## src/rtl/ifetch_unit_pkg.sv

```systemverilog
// Shared definitions for the instruction-fetch stage: FSM state encoding,
// default datapath width and the sequential PC increment.
package ifetch_unit_pkg;

    localparam int unsigned XLEN_DEFAULT = 32;
    localparam int unsigned PC_STEP      = 4;

    typedef enum logic [1:0] {
        S_REQ   = 2'd0,  // may issue a request when credit allows
        S_WAIT  = 2'd1,  // one request outstanding, waiting for its response
        S_DROP  = 2'd2,  // outstanding response belongs to a squashed path
        S_FAULT = 2'd3   // misaligned PC seen; parked until redirect
    } fetch_state_t;

endpackage

```

## src/rtl/ifetch_buf.sv

```systemverilog
// Two-entry FIFO of {instruction, pc} pairs between fetch and decode.
// Ports:
//   clk, rst_n         clock, asynchronous active-low reset
//   push, push_data,
//   push_pc            write one entry (never issued when full)
//   pop                remove head (caller qualifies with head_valid)
//   flush              empty the FIFO; wins over push and pop
//   count              current occupancy 0..2
//   head_valid/data/pc oldest entry; data/pc read as 0 when empty
module ifetch_buf #(
    parameter int unsigned W = 32
) (
    input  logic         clk,
    input  logic         rst_n,
    input  logic         push,
    input  logic [W-1:0] push_data,
    input  logic [W-1:0] push_pc,
    input  logic         pop,
    input  logic         flush,
    output logic [1:0]   count,
    output logic         head_valid,
    output logic [W-1:0] head_data,
    output logic [W-1:0] head_pc
);

    logic [W-1:0] data_q [2];
    logic [W-1:0] pc_q   [2];
    logic         rd_ptr;
    logic         wr_ptr;
    logic [1:0]   count_q;

    always_ff @(posedge clk or negedge rst_n) begin
        if (!rst_n) begin
            for (int unsigned i = 0; i < 2; i++) begin
                data_q[i] <= '0;
                pc_q[i]   <= '0;
            end
            rd_ptr  <= 1'b0;
            wr_ptr  <= 1'b0;
            count_q <= '0;
        end else if (flush) begin
            rd_ptr  <= 1'b0;
            wr_ptr  <= 1'b0;
            count_q <= '0;
        end else begin
            if (push) begin
                data_q[wr_ptr] <= push_data;
                pc_q[wr_ptr]   <= push_pc;
                wr_ptr         <= ~wr_ptr;
            end
            if (pop) begin
                rd_ptr <= ~rd_ptr;
            end
            case ({push, pop})
                2'b10:   count_q <= count_q + 2'd1;
                2'b01:   count_q <= count_q - 2'd1;
                default: count_q <= count_q;
            endcase
        end
    end

    assign count      = count_q;
    assign head_valid = (count_q != 2'd0);
    assign head_data  = head_valid ? data_q[rd_ptr] : '0;
    assign head_pc    = head_valid ? pc_q[rd_ptr]   : '0;

endmodule

```

## src/rtl/ifetch_unit.sv

```systemverilog
// Instruction-fetch stage. Reads the PC register, issues one word request at
// a time to instruction memory, and buffers {instruction, pc} for decode.
// Drives the PC register load: pc+4 on each accepted request, or redirect_pc.
// Ports:
//   pc_in / pc_load / pc_next           PC register interface
//   redirect_valid / redirect_pc        branch or jump taken this cycle
//   imem_req_valid/ready/addr           fetch request channel
//   imem_rsp_valid/data                 single-cycle response pulse
//   inst_valid/ready/data/pc            decode handshake (buffer head)
//   fetch_misalign                      sticky misaligned-PC flag
module ifetch_unit
    import ifetch_unit_pkg::*;
#(
    parameter int unsigned XLEN      = XLEN_DEFAULT,
    parameter int unsigned BUF_DEPTH = 2
) (
    input  logic            clk,
    input  logic            rst_n,
    input  logic [XLEN-1:0] pc_in,
    output logic            pc_load,
    output logic [XLEN-1:0] pc_next,
    input  logic            redirect_valid,
    input  logic [XLEN-1:0] redirect_pc,
    output logic            imem_req_valid,
    input  logic            imem_req_ready,
    output logic [XLEN-1:0] imem_req_addr,
    input  logic            imem_rsp_valid,
    input  logic [XLEN-1:0] imem_rsp_data,
    output logic            inst_valid,
    input  logic            inst_ready,
    output logic [XLEN-1:0] inst_data,
    output logic [XLEN-1:0] inst_pc,
    output logic            fetch_misalign
);

    localparam logic [1:0] BUF_FULL = 2'(BUF_DEPTH);

    fetch_state_t    state_q;
    fetch_state_t    state_d;
    logic [XLEN-1:0] req_pc_q;
    logic            misalign_q;

    logic [1:0]      buf_count;
    logic            buf_valid;
    logic            push_c;
    logic            req_valid_c;
    logic            req_accept;
    logic            load_c;
    logic [XLEN-1:0] next_c;
    logic            credit;
    logic            misaligned;

    always_ff @(posedge clk or negedge rst_n) begin
        if (!rst_n) begin
            state_q    <= S_REQ;
            req_pc_q   <= '0;
            misalign_q <= 1'b0;
        end else begin
            state_q <= state_d;
            if (req_accept) begin
                req_pc_q <= pc_in;
            end
            if (redirect_valid) begin
                misalign_q <= 1'b0;
            end else if (state_q == S_REQ && misaligned) begin
                misalign_q <= 1'b1;
            end
        end
    end

    always_comb begin
        state_d     = state_q;
        req_valid_c = 1'b0;
        req_accept  = 1'b0;
        push_c      = 1'b0;
        load_c      = 1'b0;
        next_c      = '0;
        credit      = (buf_count < BUF_FULL) && (state_q == S_REQ);
        misaligned  = (pc_in[1:0] != 2'b00);

        // Redirect reloads the PC from any state and suppresses the +4 path.
        if (redirect_valid) begin
            load_c = 1'b1;
            next_c = redirect_pc;
        end

        case (state_q)
            S_REQ: begin
                if (!redirect_valid) begin
                    if (misaligned) begin
                        state_d = S_FAULT;
                    end else if (credit) begin
                        req_valid_c = 1'b1;
                        if (imem_req_ready) begin
                            req_accept = 1'b1;
                            load_c     = 1'b1;
                            next_c     = pc_in + XLEN'(PC_STEP);
                            state_d    = S_WAIT;
                        end
                    end
                end
            end
            S_WAIT: begin
                if (redirect_valid) begin
                    state_d = imem_rsp_valid ? S_REQ : S_DROP;
                end else if (imem_rsp_valid) begin
                    push_c  = 1'b1;
                    state_d = S_REQ;
                end
            end
            S_DROP: begin
                // The squashed response retires the outstanding request even
                // if another redirect lands in the same cycle.
                if (imem_rsp_valid) begin
                    state_d = S_REQ;
                end
            end
            S_FAULT: begin
                if (redirect_valid) begin
                    state_d = S_REQ;
                end
            end
            default: state_d = S_REQ;
        endcase
    end

    ifetch_buf #(
        .W (XLEN)
    ) u_buf (
        .clk        (clk),
        .rst_n      (rst_n),
        .push       (push_c),
        .push_data  (imem_rsp_data),
        .push_pc    (req_pc_q),
        .pop        (buf_valid & inst_ready),
        .flush      (redirect_valid),
        .count      (buf_count),
        .head_valid (buf_valid),
        .head_data  (inst_data),
        .head_pc    (inst_pc)
    );

    // Combinational outputs are held at 0 while reset is asserted.
    assign imem_req_valid = rst_n & req_valid_c;
    assign imem_req_addr  = rst_n ? pc_in : '0;
    assign pc_load        = rst_n & load_c;
    assign pc_next        = rst_n ? next_c : '0;
    assign inst_valid     = buf_valid;
    assign fetch_misalign = misalign_q;

endmodule
```

## config.mk

```make
export PLATFORM = ihp-sg13g2
export DESIGN_NAME = ifetch_unit
export DESIGN_NICKNAME = d
export VERILOG_FILES = /design/src/rtl/ifetch_unit_pkg.sv /design/src/rtl/ifetch_buf.sv /design/src/rtl/ifetch_unit.sv
export SDC_FILE = /design/constraint.sdc
export NUM_CORES = 1
export LEC_CHECK = 0
export ABC_CLOCK_PERIOD_IN_PS = 1600
export BUFFER_PORTS_ARGS = -buffer_cell sg13g2_buf_2
export CAP_MARGIN = 40
export CORE_UTILIZATION = 52
export DETAILED_ROUTE_END_ITERATION = 8
export PLACE_DENSITY = 0.79
export RECOVER_POWER = 50
export SYNTH_ARGS = -nofsm -noshare
export SYNTH_HDL_FRONTEND = slang
export SYNTH_SLANG_ARGS = --single-unit
export TNS_END_PERCENT = 50
```

## constraint.sdc

```tcl
create_clock -name clk -period 1.6 [get_ports clk]
set_input_delay 0.16 -clock clk [delete_from_list [all_inputs] [get_ports clk]]
set_output_delay 0.16 -clock clk [all_outputs]
set_load 0.1 [all_outputs]
```

==> results.json, run 1 <==
{
  "port_buffers": 233,
  "utilization_pct": 74.78,
  "cp_common_cell": "buf_8",
  "hold_viol_final": 0,
  "fp.dieH_microns": 211.6,
  "min_period_ns": 1.664,
  "initial_core_util_pct": 52.96,
  "gp_congestion": 0.6355,
  "drv_fanout": 1,
  "tap_cells": 0,
  "wl_mm": 37.91,
  "path_cells": "or3_1 > or3_2 > buf_8 > buf_8 > or4_1 > nand3_1 > buf_16",
  "syn-cell-area_sq_um": 16220,
  "post_drt_wl_per_cell_microns": 30.40,
  "yosys_most_used_dff": "dfrbpq_1",
  "syn_nets": 971,
  "via_per_inst": 6.060,
  "hp-start": "imem_rsp_data[31]",
  "clk_pin_slew_ns": 0.03,
  "ys_types": 32,
  "synth_top_area_share_pct": 50.43,
  "synthCells": 869,
  "rsz0062_at_grt": "true",
  "grt_pass1_wl_mm": 56.34,
  "cts.sinks": 167,
  "cp_data_required_time_ns": 1.44,
  "r2r-start": "state_q[0]",
  "max_stage_delay_ns": 0.20,
  "power.leakage_nw": 749.3,
  "failed_checks": "fanout limit, setup timing",
  "finalSetupViolCount": 27,
  "die_w_microns": 211.6,
  "slew-limit-headroom_pct": 82.11,
  "cts-root-buf": "buf_8",
  "clk_latency_ns": 0.37,
  "grt_start_max_net_pins": 17,
  "core.rowCount": 46,
  "synth.avg_cell_area_sq_um": 18.67,
  "ir_drop_uv": 7051,
  "hpwl_mm": 27.69,
  "place_area_sq_um": 19910,
  "yosysMostFrequentCell": "dfrbpq_1",
  "finalInstanceArea_sq_um": 22910,
  "finalWorstSetupSlack_ns": -0.06356,
  "yosys_warnings": 1,
  "period_share_pct": 104.0,
  "setup_tns_ns": -0.6349,
  "reg2reg_slack_ns": 0.13,
  "cp-end-kind": "output port",
  "die-area_sq_um": 44790,
  "worst_path_max_delay_cell": "or3_2",
  "critPathArrivalTime_ns": 1.50,
  "cts-buffers-inserted": 49,
  "whs_ns": 0.01741,
  "clockBufferDepth": 3,
  "drtIter0Drc": 371,
  "via_count": 7557,
  "drtPass1Iterations": 4,
  "crit_path_start_kind": "register",
  "finalMaxSlewViolations": 0,
  "hold_class": "in -> reg",
  "track_usage_pct": 10.88,
  "ant_nets": 0,
  "crit_start": "state_q[0]",
  "yosys.area.top_type": "dfrbpq_1",
  "core_area_sq_um": 30630,
  "syn_to_final_growth_pct": 41.19,
  "nNetsFinal": 1344,
  "path_class": "reg -> out",
  "cts_max_level": 5,
  "synthTopCellsByArea": "dfrbpq_1 (50%), mux2_1 (18%), nand2_1 (4.7%)",
  "antenna_cells": 0,
  "critPathMaxFanout": 7,
  "fmax_mhz": 601.1,
  "power_w": 0.01592,
  "powerDensity_nw_per_um2": 695.1,
  "first_global_vias": 7934,
  "yosysSeqAreaShare_pct": 50.43,
  "skew_ns": 0.004927,
  "worst_pin_slew_ns": 0.4485,
  "status": "complete, but fails checks",
  "synth_common_cells": "dfrbpq_1 (167), mux2_1 (157), nand2_1 (104), nand2b_1 (68), a21oi_1 (67)",
  "drcViolationCount": 0,
  "cp.buffers_inverters": 3,
  "cts_tree": "built",
  "io_pins": 234,
  "path_delay_family": "simple AND/OR/NAND/NOR gates",
  "ys_ff_latch": 167,
  "gr-total-overflow": 0,
  "antenna_found_initial": 0,
  "drive_above_1_share_pct": 28.07,
  "cap_violations": 0
}
[report_power, final]
group,switching [W],internal (W)
clock network,0.00137,0.00298
logic,0.00157,0.00152
registers,0.000655,0.00783
[layout by cell type (no fill, tap or decap), types with 34 or more instances in the layout]
cell,count
nand2b_1,68
and2_1,42
dlygate4sd3_1,38
buf_8,66
buf_16,58
nand2_1,105
a21oi_1,58
dfrbpq_1,164
mux2_1,157
buf_1,101
buf_2,168
o21ai_1,34
[cell families after synthesis]
kind of cell / after synthesis / share of synthesized area, %
mux: 158 / 17.68
flops: 167 / 50.43
compound gates: 104 / 5.860
xor+xnor: 15 / 1.342
buf+inv: 106 / 6.778
simple gates: 319 / 17.91
[per-stage QoR]
step | cells | worst slack, ns
2_1_floorplan | 869 | -0.2232
3_3_place_gp | 1146 | 0.1525
3_5_place_dp | 1146 | 0.1285
4_1_cts | 1241 | -0.06896
5_1_grt | 1247 | -0.1348
6_report | 1247 | -0.06356
[registers in the layout, summed over array words and instances, names as in the netlist]
register / cells
u_buf.rd_ptr: 1
u_buf.pc_q: 64
state_q: 2
u_buf.count: 2
req_pc_q: 32
fetch_misalign: 1
u_buf.data_q: 64
u_buf.wr_ptr: 1
[metal layers]
metal	vias up	part of all wire (%)	GRT usage, %	wire length (microns)
Metal1	3865	-	-	-
Metal2	3466	51	26.58	19460
Metal3	224	45	17.70	17230
Metal4	2	3.2	0.1780	1214
Metal5	-	0.0053	0	2
[final timing paths]
check                              endpoint  depth (start not counted)
setup / recovery                pc_next[30]                          7
hold / removal             u_buf.data_q[63]                          2
setup reg to reg            u_buf.data_q[7]                          6
hold reg to reg                 req_pc_q[0]                          1
max in group asynchronous  u_buf.data_q[63]                          5
min in group asynchronous      req_pc_q[14]                          1
[repair_timing]
item	CTS	global route
hold buffers	35	3
hold endpoints to repair	64	3
endpoints found under the setup margin	64	104
setup buffers	4	3
pin swaps	33	11
resized for setup	82	42
[cell type report]
cell class | instances | area [sq um]
clock inverter | 7 | 38.10
sequential | 167 | 8187
timing repair buffer | 405 | 5895
multi-input combinational | 596 | 7156
clock buffer | 49 | 1504
fill | 1128 | 7726
inverter | 23 | 125.2
Power figures use the tool's default switching activity.
==> run 2, diff against run 1 <==
--- a/config.mk
+++ b/config.mk
@@ -12,6 +12,7 @@
 export DETAILED_ROUTE_END_ITERATION = 8
 export PLACE_DENSITY = 0.79
 export RECOVER_POWER = 50
+export SETUP_SLACK_MARGIN = 0.4
 export SYNTH_ARGS = -nofsm -noshare
 export SYNTH_HDL_FRONTEND = slang
 export SYNTH_SLANG_ARGS = --single-unit
==> run 2 against run 1 <==
Compared with the run above:
- largest power group unchanged
- sequential power rose by 1%
- non-clock buffer count rose by 30
- the flow still finishes with violations (fanout limit, setup timing)
- largest cell class is now buffers
- hold slack improved by 0.0036 ns
- critical endpoint is now pc_next[21]
==> results.json, run 2 (synthesis gave the netlist of run 1 again) <==
{
  "core.rowCount": 46,
  "antenna_found_initial": 0,
  "cts_max_level": 5,
  "final_common_cell": "dfrbpq_1",
  "min_period_ns": 1.687,
  "gr-total-overflow": 0,
  "drive_above_1_share_pct": 36.81,
  "hpwl_mm": 29.10,
  "dr_wl_metal3_mm": 19.37,
  "slew-limit-headroom_pct": 81.94,
  "finalWorstSetupSlack_ns": -0.08672,
  "max_stage_delay_ns": 0.23,
  "worst_path_max_delay_cell": "or3_2",
  "reg2reg_depth": 8,
  "crit_cells": 6,
  "ant_nets": 0,
  "critPathMaxFanout": 8,
  "clk_pin_slew_ns": 0.03,
  "drcViolationCount": 0,
  "finalMaxSlewViolations": 0,
  "post_drt_wl_per_cell_microns": 35.77,
  "r2r-start": "state_q[0]",
  "path_class": "reg -> out",
  "via_per_inst": 6.438,
  "reg2reg_to": "u_buf.pc_q[26]",
  "crit_path_start_kind": "register",
  "setup_tns_ns": -1.730,
  "io_pins": 234,
  "status": "complete, but fails checks",
  "gp_congestion": 0.6097,
  "worstSetupEndpoint": "pc_next[21]",
  "syn_to_final_growth_pct": 62.05,
  "drv_fanout": 1,
  "clockBufferDepth": 3,
  "cp_data_required_time_ns": 1.44,
  "grt_pass1_wl_mm": 61.59,
  "path_cells": "or3_1 > or3_2 > buf_4 > or4_1 > nand3_1 > buf_16",
  "drt-metal2-wl_mm": 24.28,
  "core_area_sq_um": 30630,
  "failed_checks": "fanout limit, setup timing",
  "die_w_microns": 211.6,
  "finalInstanceArea_sq_um": 26290,
  "via_count": 8221,
  "clk_latency_ns": 0.37,
  "track_usage_pct": 11.97,
  "ir_drop_uv": 8699,
  "hold_class": "in -> reg",
  "grt_start_max_net_pins": 17,
  "drtIter0Drc": 585,
  "worst_pin_slew_ns": 0.4527,
  "tap_cells": 0,
  "cts_tree": "built",
  "crit_start": "u_buf.count[1]",
  "skew_ns": 0.009010,
  "hold_viol_final": 0,
  "cp-end-kind": "output port",
  "dr_wl_metal4_mm": 2.021,
  "drtPass1Iterations": 5,
  "layout_common_cells": "dfrbpq_1 (164), mux2_1 (157), buf_2 (122), buf_8 (121), buf_16 (114)",
  "initial_core_util_pct": 52.96,
  "period_share_pct": 105.4,
  "place_area_sq_um": 21040,
  "die-area_sq_um": 44790,
  "reg2reg_slack_ns": 0.23,
  "antenna_cells": 0,
  "finalSetupViolCount": 29,
  "path_delay_family": "simple AND/OR/NAND/NOR gates",
  "holdPathStages": 2,
  "cts-root-buf": "buf_8",
  "fmax_mhz": 592.9,
  "power.leakage_nw": 665.8,
  "port_buffers": 233,
  "cts-buffers-inserted": 49,
  "powerDensity_nw_per_um2": 642.7,
  "cts.sinks": 167,
  "rsz0062_at_grt": "true",
  "top_regs": "u_buf.data_q: 64 flops, u_buf.pc_q: 64 flops, req_pc_q: 32 flops",
  "cap_violations": 0,
  "wl_mm": 45.67,
  "nNetsFinal": 1374,
  "first_global_vias": 8181,
  "cp.buffers_inverters": 2,
  "critPathArrivalTime_ns": 1.53,
  "fp.dieH_microns": 211.6
}
[run 2: cell types whose count changed in the layout (fill, tap and decap cells not counted), sizes merged]
cell / before / now
buf: 416 / 448
dlygate4sd3: 38 / 36
[run 2: repair_timing]
action / CTS / global route
pin swaps: 23 / 71
setup buffers: 12 / 22
hold buffers: 35 / 1
setup endpoints to repair: 265 / 260
resized for setup: 207 / 181
endpoints found under the hold margin: 66 / 1
cloned: 0 / 0
[run 2: layer usage]
metal   GRT usage [%]  vias up  part of all wire [%]
Metal3          18.63      299                    42
Metal2          30.21     4000                    53
Metal5              0        -                     0
Metal1              -     3922                     -
Metal4         0.3065        0                   4.4
[run 2: final cells by class]
cell class / count / area, sq um
fill: 819 / 4342
inverter: 23 / 130.6
sequential: 167 / 8187
timing repair buffer: 435 / 8970
multi-input combinational: 596 / 7459
clock inverter: 7 / 38.10
clock buffer: 49 / 1504
[run 2: power breakdown]
part	internal, W	total [W]	switching, W
Combinational	0.00199	0.00386	0.00187
Sequential	0.00783	0.00860	0.000772
Clock	0.00298	0.00444	0.00146
[run 2: worst register-to-register path: stages, from the launching register on]
cell	delay [ns]
dfrbpq_2	0.19
buf_1	0.14
nand3b_1	0.13
buf_1	0.11
nor3_2	0.14
buf_2	0.13
buf_8	0.09
buf_4	0.12
mux2_1	0.19
[run 2: per-stage QoR]
stage | setup slack, ns | total power [W] | hold WS, ns | util, % | cells
after floorplan | -0.2230 | 0.01040 | 0.2570 | - | 869
after global placement | 0.1006 | 0.01136 | 0.2763 | 68.69 | 1151
after detailed placement | 0.02528 | 0.01153 | 0.2831 | 68.69 | 1151
after CTS | -0.08721 | 0.01623 | 0.004813 | 79.92 | 1254
after global routing | -0.1634 | 0.01738 | -0.002924 | 85.83 | 1277
final | -0.08672 | 0.01690 | 0.02102 | 85.83 | 1277
[run 2: worst min-delay path by stage]
stage / from / endpoint / slack (ns)
floorplan: rst_n / fetch_misalign / 0.26
global placement: req_pc_q[0] / req_pc_q[0] / 0.28
detailed placement: req_pc_q[1] / req_pc_q[1] / 0.28
CTS: pc_in[12] / req_pc_q[12] / 0.005
global route: pc_in[30] / req_pc_q[30] / -0.003
finish: pc_in[9] / req_pc_q[9] / 0.02
==> run 3, diff against run 2 <==
--- a/config.mk
+++ b/config.mk
@@ -9,6 +9,7 @@
 export BUFFER_PORTS_ARGS = -buffer_cell sg13g2_buf_2
 export CAP_MARGIN = 40
 export CORE_UTILIZATION = 52
+export CTS_BUF_LIST = sg13g2_buf_8
 export DETAILED_ROUTE_END_ITERATION = 8
 export PLACE_DENSITY = 0.79
 export RECOVER_POWER = 50
==> run 3 against run 2 <==
Compared with the run above:
- the flow still finishes with violations (fanout limit, setup timing)
- cell area is 9.7% lower
- worst setup slack gained 0.069 ns
- sequential share of layout area increased by 3.4 points
- via count fell by 3.8%
- critical path depth is the same
- hold slack improved by 0.039 ns
- sequential power decreased by 0.6%
- register-to-register slack worse by 0.16 ns
- power is 7.5% lower
- first-iteration DRC count shrank 2.9%
==> results.json, run 3 (synthesis gave the netlist of run 1 again) <==
{
  "tap_cells": 0,
  "drt-metal2-wl_mm": 21.95,
  "crit_path_start_kind": "register",
  "utilization_pct": 77.48,
  "layout_common_cells": "dfrbpq_1 (164), mux2_1 (157), buf_8 (132), buf_2 (130), nand2_1 (105)",
  "multi_input_area_sq_um": 7354,
  "final_common_cell": "dfrbpq_1",
  "path_class": "reg -> out",
  "core.rowCount": 46,
  "port_buffers": 233,
  "antenna_cells": 0,
  "critPathArrivalTime_ns": 1.46,
  "via_per_inst": 6.383,
  "dr_wl_metal3_mm": 18.32,
  "fmax_mhz": 618.2,
  "finalWorstSetupSlack_ns": -0.01752,
  "skew_ns": 0.01223,
  "cts-root-buf": "buf_8",
  "power.leakage_nw": 736.0,
  "fillers": 1040,
  "path_delay_family": "simple AND/OR/NAND/NOR gates",
  "antenna_found_initial": 0,
  "drcViolationCount": 0,
  "slew-limit-headroom_pct": 81.99,
  "ir_drop_uv": 21210,
  "finalInstanceArea_sq_um": 23730,
  "cts_hold_buf": 0,
  "die-area_sq_um": 44790,
  "io_pins": 234,
  "min_period_ns": 1.618,
  "cts.sinks": 167,
  "top_regs": "u_buf.data_q: 64 flops, u_buf.pc_q: 64 flops, req_pc_q: 32 flops",
  "clk_pin_slew_ns": 0.03,
  "die_w_microns": 211.6,
  "critPathMaxFanout": 8,
  "finalMaxSlewViolations": 0,
  "via_count": 7909,
  "hold_viol_final": 0,
  "cp_data_required_time_ns": 1.44,
  "nNetsFinal": 1336,
  "hold_class": "in -> reg",
  "max_stage_delay_ns": 0.23,
  "clk_latency_ns": 0.31,
  "cp.buffers_inverters": 2,
  "clockBufferDepth": 3,
  "initial_core_util_pct": 52.96,
  "post_drt_wl_per_cell_microns": 33.64,
  "worst_path_max_delay_cell": "or3_2",
  "cts_tree": "built",
  "dp_slack_ns": 0.02528,
  "period_share_pct": 101.1,
  "drtIter0Drc": 568,
  "gr-total-overflow": 0,
  "powerDensity_nw_per_um2": 658.2,
  "cts_max_level": 5,
  "fp.dieH_microns": 211.6,
  "regArea_sq_um": 8187,
  "cp-end-kind": "output port",
  "rsz0062_at_grt": "true",
  "hpwl_mm": 29.10,
  "track_usage_pct": 11.41,
  "power_w": 0.01562,
  "ant_nets": 0,
  "first_global_vias": 7914,
  "worst_pin_slew_ns": 0.4517,
  "syn_to_final_growth_pct": 46.29,
  "path_cells": "or3_1 > or3_2 > buf_4 > or4_1 > nand3_1 > buf_16",
  "drive_above_1_share_pct": 34.22,
  "gp_congestion": 0.6097,
  "dr_wl_metal4_mm": 1.404,
  "place_area_sq_um": 21040,
  "core_area_sq_um": 30630,
  "drtPass1Iterations": 4,
  "finalSetupViolCount": 7,
  "grt_start_max_net_pins": 17,
  "status": "complete, but fails checks",
  "wl_mm": 41.68,
  "cap_violations": 0,
  "failed_checks": "fanout limit, setup timing",
  "grt_pass1_wl_mm": 58.98,
  "drv_fanout": 1,
  "cts-buffers-inserted": 49
}
[run 3: cell count changes in the layout (fill, tap and decap cells not counted), sizes merged]
cell / before / now
dlygate4sd3: 36 / 0
buf: 448 / 446
[run 3: stage by stage]
| step | setup TNS, ns | hold WS, ns | cells |
|---|---|---|---|
| floorplan | -1.931 | 0.2570 | 869 |
| global placement | 0 | 0.2763 | 1151 |
| detailed placement | 0 | 0.2831 | 1151 |
| CTS | -0.1165 | 0.04326 | 1220 |
| global route | -1.642 | 0.03362 | 1239 |
| finish | -0.06875 | 0.05954 | 1239 |
[run 3: final timing paths]
path / to / from / cells after the start / slack [ns]
worst max-delay path: pc_next[21] / state_q[1] / 6 / -0.02
worst min-delay path: u_buf.data_q[51] / imem_rsp_data[19] / 2 / 0.06
worst max register to register: u_buf.data_q[20] / state_q[0] / 8 / 0.07
worst min register to register: req_pc_q[0] / req_pc_q[0] / 1 / 0.28
max in group asynchronous: u_buf.data_q[59] / rst_n / 5 / 0.41
min in group asynchronous: req_pc_q[31] / rst_n / 2 / 0.36
[run 3: power breakdown]
part	total, W	switching, W	internal, W
logic	0.00354	0.00178	0.00176
registers	0.00855	0.000716	0.00783
clock network	0.00353	0.00128	0.00225
total	0.0156	0.00378	0.0118
[run 3: cell type report]
| class | count | area share, % |
|---|---|---|
| sequential | 167 | 34.50 |
| multi-input combinational | 596 | 30.99 |
| timing repair buffer | 397 | 28.96 |
| clock buffer | 49 | 4.870 |
| inverter | 23 | 0.5275 |
| clock inverter | 7 | 0.1606 |
[run 3: worst reg2reg max path, stage delays in order (launching register included)]
cell and delay, ns:
dfrbpq_2 0.18, buf_1 0.07, buf_1 0.15, nand3b_1 0.14, buf_1 0.11, nor3_1 0.12
buf_1 0.22, buf_1 0.21, mux2_1 0.21
[run 3: routing by layer]
| layer | vias to the layer above | part of all wire, % | GRT usage, % |
|---|---|---|---|
| Metal5 | - | 0 | 0 |
| Metal4 | 0 | 3.4 | 0.04943 |
| Metal3 | 253 | 44 | 18.04 |
| Metal2 | 3807 | 53 | 28.67 |
| Metal1 | 3849 | - | - |
[run 3: repair_timing]
| item | in CTS | in global routing |
|---|---|---|
| cloned | 0 | 0 |
| setup endpoints to repair | 267 | 260 |
| pin swaps | 22 | 15 |
| resized for setup | 212 | 100 |
| setup buffers | 13 | 19 |
